## src/rtl/credit_output_arbiter.sv

```systemverilog
// Per-output-port scheduler: round-robin among head flits, wormhole lock until
// the tail flit, and credit-based flow control toward the downstream buffer.
module credit_output_arbiter #(
  parameter int NUM_IN    = 5,
  parameter int BUF_DEPTH = 4,
  parameter int CNT_W     = 3
) (
  input  logic              clk,
  input  logic              rst,
  input  logic [NUM_IN-1:0] req_i,
  input  logic [NUM_IN-1:0] head_i,
  input  logic [NUM_IN-1:0] tail_i,
  input  logic              credit_ret_i,
  output logic [NUM_IN-1:0] grant_o,
  output logic              valid_o,
  output logic [CNT_W-1:0]  credit_cnt_o,
  output logic              credit_en_o,
  output logic              locked_o,
  output logic [NUM_IN-1:0] owner_o,
  output logic              err_o
);

  localparam int PTR_W = (NUM_IN > 1) ? $clog2(NUM_IN) : 1;
  localparam logic [CNT_W-1:0] CNT_MAX = CNT_W'(BUF_DEPTH);

  typedef enum logic {IDLE, LOCKED} state_t;

  state_t             state_q, state_d;
  logic [PTR_W-1:0]   rr_ptr_q, rr_ptr_d;
  logic [NUM_IN-1:0]  owner_q, owner_d;
  logic [CNT_W-1:0]   cnt_q, cnt_d;
  logic               err_q, err_d;

  logic               has_credit;
  logic [NUM_IN-1:0]  eligible;
  logic [NUM_IN-1:0]  win_oh;
  logic [PTR_W-1:0]   win_idx;
  logic               win_found;
  logic               win_tail;
  logic [PTR_W-1:0]   owner_idx;
  logic               owner_go;
  logic               owner_tail;
  logic [NUM_IN-1:0]  grant;
  logic               send;
  int                 scan_idx;

  assign has_credit = (cnt_q != '0);

  // Only head flits may open a new packet; body flits without an owner are ignored.
  for (genvar gi = 0; gi < NUM_IN; gi++) begin : g_elig
    assign eligible[gi] = req_i[gi] & head_i[gi] & has_credit;
  end

  // Scan starts one past the last served port, so the last winner has lowest priority.
  always_comb begin
    win_oh    = '0;
    win_idx   = '0;
    win_found = 1'b0;
    scan_idx  = 0;
    for (int k = 1; k <= NUM_IN; k++) begin
      scan_idx = (int'(rr_ptr_q) + k) % NUM_IN;
      if (!win_found && eligible[PTR_W'(scan_idx)]) begin
        win_found                = 1'b1;
        win_oh[PTR_W'(scan_idx)] = 1'b1;
        win_idx                  = PTR_W'(scan_idx);
      end
    end
  end

  assign win_tail = |(win_oh & tail_i);

  always_comb begin
    owner_idx = '0;
    for (int i = 0; i < NUM_IN; i++) begin
      if (owner_q[i]) owner_idx = PTR_W'(i);
    end
  end

  assign owner_go   = (|(owner_q & req_i)) & has_credit;
  assign owner_tail = |(owner_q & tail_i);

  always_ff @(posedge clk) begin
    if (rst) begin
      state_q  <= IDLE;
      rr_ptr_q <= PTR_W'(NUM_IN - 1);
      owner_q  <= '0;
      cnt_q    <= CNT_MAX;
      err_q    <= 1'b0;
    end else begin
      state_q  <= state_d;
      rr_ptr_q <= rr_ptr_d;
      owner_q  <= owner_d;
      cnt_q    <= cnt_d;
      err_q    <= err_d;
    end
  end

  always_comb begin
    state_d  = state_q;
    rr_ptr_d = rr_ptr_q;
    owner_d  = owner_q;
    case (state_q)
      IDLE: begin
        if (win_found) begin
          if (win_tail) begin
            rr_ptr_d = win_idx;
          end else begin
            state_d = LOCKED;
            owner_d = win_oh;
          end
        end
      end
      LOCKED: begin
        if (owner_go && owner_tail) begin
          state_d  = IDLE;
          rr_ptr_d = owner_idx;
          owner_d  = '0;
        end
      end
      default: state_d = IDLE;
    endcase
  end

  always_comb begin
    grant = '0;
    case (state_q)
      IDLE:    grant = win_oh;
      LOCKED:  grant = owner_go ? owner_q : '0;
      default: grant = '0;
    endcase
  end

  assign send = |grant;

  // A return at full count saturates and flags the downstream protocol error.
  always_comb begin
    cnt_d = cnt_q;
    err_d = err_q;
    case ({send, credit_ret_i})
      2'b10: cnt_d = cnt_q - 1'b1;
      2'b01: begin
        if (cnt_q == CNT_MAX) err_d = 1'b1;
        else                  cnt_d = cnt_q + 1'b1;
      end
      default: cnt_d = cnt_q;
    endcase
  end

  assign grant_o      = grant;
  assign valid_o      = send;
  assign credit_cnt_o = cnt_q;
  assign credit_en_o  = has_credit;
  assign locked_o     = (state_q == LOCKED);
  assign owner_o      = owner_q;
  assign err_o        = err_q;

endmodule

```

## config.mk

```make
export PLATFORM = asap7
export DESIGN_NAME = credit_output_arbiter
export DESIGN_NICKNAME = d
export VERILOG_FILES = /design/src/rtl/credit_output_arbiter.sv
export SDC_FILE = /design/constraint.sdc
export NUM_CORES = 1
export LEC_CHECK = 0
export BUFFER_PORTS_ARGS = -buffer_cell BUFx2_ASAP7_75t_R
export CORE_AREA = 2 2 9.5 9.7
export CORNER = WC
export CTS_CLUSTER_DIAMETER = 20
export CTS_CLUSTER_SIZE = 12
export DETAILED_ROUTE_END_ITERATION = 8
export DIE_AREA = 0 0 11.5 11.7
export HOLD_SLACK_MARGIN = 2.0
export PLACE_DENSITY = 0.89
export SLEW_MARGIN = 5
export SYNTH_ARGS = -nofsm -noshare
export SYNTH_HDL_FRONTEND = slang
export SYNTH_SLANG_ARGS = --single-unit
```

## constraint.sdc

```tcl
# times in ps, capacitances in fF
create_clock -name clk -period 666 [get_ports clk]
set_input_delay 133.2 -clock clk [delete_from_list [all_inputs] [get_ports clk]]
set_output_delay 133.2 -clock clk [all_outputs]
set_load 2 [all_outputs]
```

==> run summary, run 1 <==
Status = finished, violations left
Failing checks = setup timing
PnR worst setup slack = -160 ps
Initial core utilization = 53.1%
Worst Setup SP = credit_cnt_o[2]
Synth Cell Area = 28.7 um2
CP Class = register to output port
DRT iter0 DRCs = 112
Std-Cell Rows = 27
Final worst-path cycle share = 124%
Register area share after synthesis = 12.2%
Power density over the cells = 11400 nW/um2
Final GP Congestion = 0.604
CP Depth = 13
Worst-Skew Late Latency = 64 ps
Core ar. = 53.9 um2
Hold WC Path Type = register to register
Crit path required time = 533 ps
Total number of vias = 3188
Post-place setup slack = -104 ps
Sink Count = 12
Final Slew Violations = 0
Die X = 11.5 um
TritonCTS clock tree = done
Layout cell share with drive strength beyond 1 = 54.5%
WL final = 922 um
Cell chain of the critical path = NAND3x2 -> BUFx3 -> AND4x1 -> OR3x1 -> OR4x1 -> BUFx3 -> AOI221x1 -> AND2x2 -> AO221x1 -> AOI21x1 -> AND4x2 -> NAND2x2 -> BUFx6f
Drc violations = 0
Min-Delay Path Depth = 1
Fill count = 219
Min Tclk post-route = 826 ps
Design area = 40.3 um2
Fin nets = 399
Cell mode on critical path = BUFx3
Clk_skew = 5.98 ps
Routed Antenna Nets = 0
TritonCTS buffer count = 3
Chip height = 11.7 um
Total track usage = 7.71%
Netlist cell types = 38
Vias per cell = 7.35
Half-perimeter wire length after placement = 671 um
Largest net degree at the start of global routing = 12
Max incr delay on CP = 118 ps
Maxcap violations = 0
Layout Area Growth over Synthesis = 40.6%
Worst Tran Pin Value = 105 ps
FF-to-FF path depth = 15
Clock slew at reported path FFs = 32 ps
CTS H-tree depth = 1
VDD IR-drop max = 2.75 mV
Fin. Hold Viols = 0
Die footprint = 135 um2
TritonRoute pass-1 iters = 4
#FFs+latches synth = 12
Buf/Inv on CP = 3
Crit. End Element = output port
Boundary Pins = 35
Placed Area = 37.5 um2
GR Overflow Total = 0
Critical Path End = valid_o
Fmax = 1.21 GHz
First-pass GRT wire length = 1400 um
Crit-path max FO = 7
R2R setup slack = -132 ps
Wire per inst = 2.12 um
Average size of a mapped cell = 0.111 um2
Leakage = 549 nW
Worst setup SP type = register
Cells after Synth = 259
Number of antenna cells inserted = 0
Final setup violating endpoints = 17
Clock root buffer master = BUFx2
Synth Warn # = 1
Unrepaired setup endpoints after global routing = yes
Slowest CP cell = DFFHQNx1
# port buffers = 31
Family with the most delay on the worst path = simple AND/OR/NAND/NOR gates
Vias in the first global route = 2967
Arr. time, crit path = 693 ps
Total Power = 0.459 mW
Worst flop-to-flop path startpoint = credit_cnt_o[2]
WHS = 79.0 ps
Worst R2R End = credit_cnt_o[2]
Hold_buf cts = 0
Slew HR = 67.2%
Max clock buf depth = 2
## sequential cells by signal, indices dropped and copies added (netlist names)
signal,flops
owner_o,4
locked_o,1
err_o,1
rr_ptr_q,3
credit_cnt_o,3
## stage by stage
stage	setup TNS [ps]	std cells	util, %
after floorplan	-723	260	-
after global placement	-1218	410	69.5
after detailed placement	-1352	410	69.5
after CTS	-1568	429	73.0
after global routing	-2050	434	74.7
final	-1854	434	74.7
## cell families (layout without fill, tap and decap cells)
logic type,Yosys count,count (layout),share of synthesized area (%)
compound gates,90,90,37.4
xor+xnor,4,4,2.24
buf+inv,37,156,8.96
flops,12,12,12.2
other cells,1,2,0.153
simple gates,115,116,39.0
## where the power goes
| group | internal (mW) | switching, mW |
|---|---|---|
| Combinational | 0.215 | 0.193 |
| Sequential | 0.0312 | 0.00745 |
| Clock | 0.00571 | 0.00579 |
## routing by layer
layer / vias to the layer above / GRT usage (%) / wire [um]
M1: 1197 / - / -
M5: 0 / 1.16 / 23
M2: 1646 / 15.3 / 280
M3: 312 / 18.4 / 502
M6: 0 / 0 / 0
M4: 33 / 1.66 / 116
M7: - / 0.173 / 0
## cells in the mapped netlist
cell | number | area share, %
AO32x1 | 5 | 2.0
BUFx3 | 1 | 0.31
OA31x2 | 1 | 0.76
BUFx6f | 3 | 1.5
AND3x1 | 32 | 9.8
NOR2x1 | 3 | 0.92
AO21x1 | 30 | 9.2
AOI211x1 | 4 | 2.4
AND4x1 | 7 | 2.5
XNOR2x2 | 3 | 1.7
OAI21x1 | 3 | 1.2
OR5x1 | 1 | 0.41
AOI221x1 | 3 | 2.1
OA211x2 | 5 | 2.0
AND3x2 | 2 | 0.71
AO221x1 | 5 | 2.5
AND2x4 | 1 | 0.51
AO22x1 | 5 | 2.3
OR2x2 | 4 | 1.2
AO211x2 | 3 | 2.4
BUFx12f | 1 | 0.92
AOI21x1 | 12 | 4.9
NAND2x1 | 15 | 4.6
BUFx2 | 12 | 3.1
XOR2x2 | 1 | 0.56
NAND3x1 | 4 | 2.2
AND2x2 | 24 | 7.3
NAND2x2 | 1 | 0.51
TIELOx1 | 1 | 0.15
DFFHQNx1 | 12 | 12
OR4x1 | 6 | 2.1
AO31x2 | 1 | 0.81
INVx2 | 2 | 0.41
OA21x2 | 13 | 4.6
OR3x1 | 11 | 3.4
INVx1 | 18 | 2.7
NAND3x2 | 2 | 2.0
AND5x1 | 2 | 0.81
## cells in the final DEF, fill, tap and decap left out, drive strengths merged, types with 11 or more instances in the layout
master / netlist / layout
AND2: 25 / 25
DFFHQN: 12 / 12
OR3: 11 / 11
AND3: 34 / 34
OA21: 13 / 13
AOI21: 12 / 12
BUF: 17 / 136
INV: 20 / 20
NAND2: 16 / 16
AO21: 30 / 30
## worst min-delay path by stage
| stage | from | to |
|---|---|---|
| finish | err_o | err_o |
| global route | err_o | err_o |
| CTS | err_o | err_o |
| detailed placement | err_o | err_o |
| global placement | err_o | err_o |
| floorplan | err_o | err_o |
## repair_timing
| action | in CTS | in global routing |
|---|---|---|
| setup buffers | 15 | 5 |
| resized for setup | 9 | 11 |
| gates cloned | 1 | 0 |
| pin swaps | 9 | 12 |
| endpoints found under the setup margin | 17 | 17 |
## layout make-up
cell class	count	area [um2]	share of cell area, %
sequential	12	3.50	8.69
timing repair buffer	132	10.7	26.5
clock buffer	4	0.335	0.832
tie	2	0.0875	0.217
inverter	20	0.904	2.24
multi-input combinational	210	23.2	57.6
tap	54	1.57	3.91
Note: power is estimated with default switching activity, not from simulation.
==> inputs of run 2 (changes only) <==
Settings changed: CORE_AREA 2 2 9.5 9.7 to 2 2 9.2 9.4, DIE_AREA 0 0 11.5 11.7 to 0 0 11.2 11.4, PLACE_DENSITY 0.89 to 0.91.
Clock period 666 ps to 850 ps, I/O delays scaled along.
==> run 2 against run 1 <==
Against the previous run:
- the flow still finishes with violations (setup timing)
- first-iteration DRC count down 8.0%
- non-clock buffer count shrank 63
- clock power decreased by 19%
- sequential power is 22% lower
- routed wire length shrank 22%
- clock skew is 1.3 ps lower
- final cell count is 15% lower
- combinational power is 37% lower
- via count decreased by 12%
- sequential share of layout area up 1.5 points
- die area is 5.1% lower
- final area fell by 15%
- critical path type unchanged
- highest routed layer unchanged
==> run summary, run 2 (synthesis results as in run 1) <==
Clk_skew = 4.73 ps (was 5.98 ps)
WHS Endpoint = err_o (unchanged)
Clock slew at reported path FFs = 39 ps (was 32 ps)
Hold_buf cts = 0 (unchanged)
Slew HR = 58.8% (was 67.2%)
Core ar. = 50.0 um2 (was 53.9 um2)
Largest net degree at the start of global routing = 14 (was 12)
TritonCTS clock tree = done (unchanged)
Drc violations = 0 (unchanged)
Unrepaired setup endpoints after global routing = yes (unchanged)
Max reg flops = 4 (unchanged)
Total Power = 0.295 mW (was 0.459 mW)
Worst-Skew Late Latency = 64 ps (about the same)
Total track usage = 6.60% (was 7.71%)
Leakage = 432 nW (was 549 nW)
Initial core utilization = 57.3% (was 53.1%)
Vias per cell = 7.60 (was 7.35)
Crit-path max FO = 7 (unchanged)
Die footprint = 128 um2 (was 135 um2)
Worst setup SP type = register (unchanged)
HP Start = err_o (unchanged)
Min-Delay Path Depth = 1 (unchanged)
Std-Cell Rows = 26 (was 27)
Final Slew Violations = 0 (unchanged)
Vias in the first global route = 2392 (was 2967)
FF-to-FF path depth = 14 (was 15)
Crit. End Element = output port (unchanged)
Fin nets = 335 (was 399)
Min Tclk post-route = 866 ps
CP Class = register to output port (unchanged)
Wire per inst = 1.96 um (was 2.12 um)
# port buffers = 31 (unchanged)
PnR worst setup slack = -15.6 ps (was -160 ps)
GR Overflow Total = 0 (unchanged)
Commonest non-fill, non-tap cell in the layout = BUFx2 (unchanged)
Max clock buf depth = 2 (unchanged)
CTS H-tree depth = 1 (unchanged)
Status = finished, violations left (unchanged)
Fmax = 1.16 GHz
Chip height = 11.4 um (was 11.7 um)
First-pass GRT wire length = 1150 um (was 1400 um)
Worst flop-to-flop path startpoint = credit_cnt_o[2] (unchanged)
Reg area = 3.50 um2 (unchanged)
Worst Tran Pin Value = 132 ps (was 105 ps)
Half-perimeter wire length after placement = 574 um (was 671 um)
Arr. time, crit path = 696 ps (was 693 ps)
Final GP Congestion = 0.577 (was 0.604)
Layout cell share with drive strength beyond 1 = 43.7% (was 54.5%)
Clock root buffer master = BUFx2 (unchanged)
VDD IR-drop max = 2.18 mV (was 2.75 mV)
Maxcap violations = 0 (unchanged)
WL final = 723 um (was 922 um)
Final setup violating endpoints = 1 (was 17)
TritonRoute pass-1 iters = 4 (unchanged)
Die X = 11.2 um (was 11.5 um)
Routed Antenna Nets = 0 (unchanged)
WHS = 83.9 ps (was 79.0 ps)
Crit path required time = 680 ps (was 533 ps)
Fin. Hold Viols = 0 (unchanged)
R2R setup slack = 68 ps (was -132 ps)
Total number of vias = 2795 (was 3188)
Layout Area Growth over Synthesis = 19.7% (was 40.6%)
Worst R2R End = owner_o[3] (was credit_cnt_o[2])
Multi-input gate area = 22.6 um2 (was 23.2 um2)
TritonCTS buffer count = 3 (unchanged)
Number of antenna cells inserted = 0 (unchanged)
Commonest non-fill, non-tap cells in the layout = BUFx2, AND3x1, AO21x1 (was BUFx2, AO21x1, AND3x1)
Final worst-path cycle share = 102%
Fill count = 267 (was 219)
DRT iter0 DRCs = 103 (was 112)
Power density over the cells = 8610 nW/um2 (was 11400 nW/um2)
Boundary Pins = 35 (unchanged)
Hold WC Path Type = register to register (unchanged)
Failing checks = setup timing (unchanged)
Sink Count = 12 (unchanged)
[run 2: cell types whose count changed in the layout (fill, tap and decap cells not counted), sizes merged]
cell   delta
BUF      -63
NAND3     -1
[run 2: final cells by class]
type                       count  area share [%]
multi-input combinational    209            66.0
timing repair buffer          69            15.6
sequential                    12            10.2
tap                           52            4.42
inverter                      20            2.63
clock buffer                   4           0.977
tie                            2           0.255
[run 2: worst max-delay path, cell delays in order, from the launching register on]
cell	delay [ps]
DFFHQNx1	102
NAND3x2	56
BUFx6f	39
AND4x1	45
AOI221x1	39
AO31x2	42
OA211x2	59
AND3x2	38
AO221x1	59
AOI21x1	27
AND4x2	67
NAND2x2	20
BUFx2	36
[run 2: power by group]
part / switching, mW / internal [mW] / total (mW)
Clock: 0.00488 / 0.00448 / 0.00937
Combinational: 0.129 / 0.126 / 0.256
Sequential: 0.00585 / 0.0244 / 0.0303
Total: 0.140 / 0.155 / 0.295
[run 2: per-stage QoR]
stage / utilization (%) / setup slack [ps] / cell area [um2] / std cells / setup TNS [ps]
floorplan: - / 40.0 / 28.7 / 260 / 0
global placement: 65.6 / 8.06 / 32.8 / 354 / 0
detailed placement: 65.6 / 2.67 / 32.8 / 354 / 0
CTS: 67.7 / -13.6 / 33.9 / 363 / -13.6
global route: 68.6 / -32.7 / 34.3 / 368 / -37.2
finish: 68.6 / -15.6 / 34.3 / 368 / -15.6
[run 2: routing by layer]
layer | vias up | wire, um | GRT usage (%)
M4 | 19 | 101 | 1.32
M1 | 1069 | - | -
M6 | 0 | 0 | 0
M5 | 0 | 16 | 1.47
M3 | 240 | 356 | 13.4
M7 | - | 0 | 0
M2 | 1467 | 248 | 15.5
[run 2: worst max-delay path by stage]
stage | endpoint | from | slack (ps) | depth (start not counted)
after floorplan | valid_o | req_i[3] | 40 | 11
after global placement | valid_o | req_i[3] | 8 | 12
after detailed placement | valid_o | req_i[3] | 3 | 12
after CTS | valid_o | credit_cnt_o[1] | -14 | 12
after global routing | valid_o | credit_cnt_o[2] | -33 | 12
final | valid_o | credit_cnt_o[2] | -16 | 12
[run 2: repair_timing]
action                     CTS  global route
resized for setup           10             4
setup endpoints to repair    3             3
setup buffers                5             5
pin swaps                    2             5
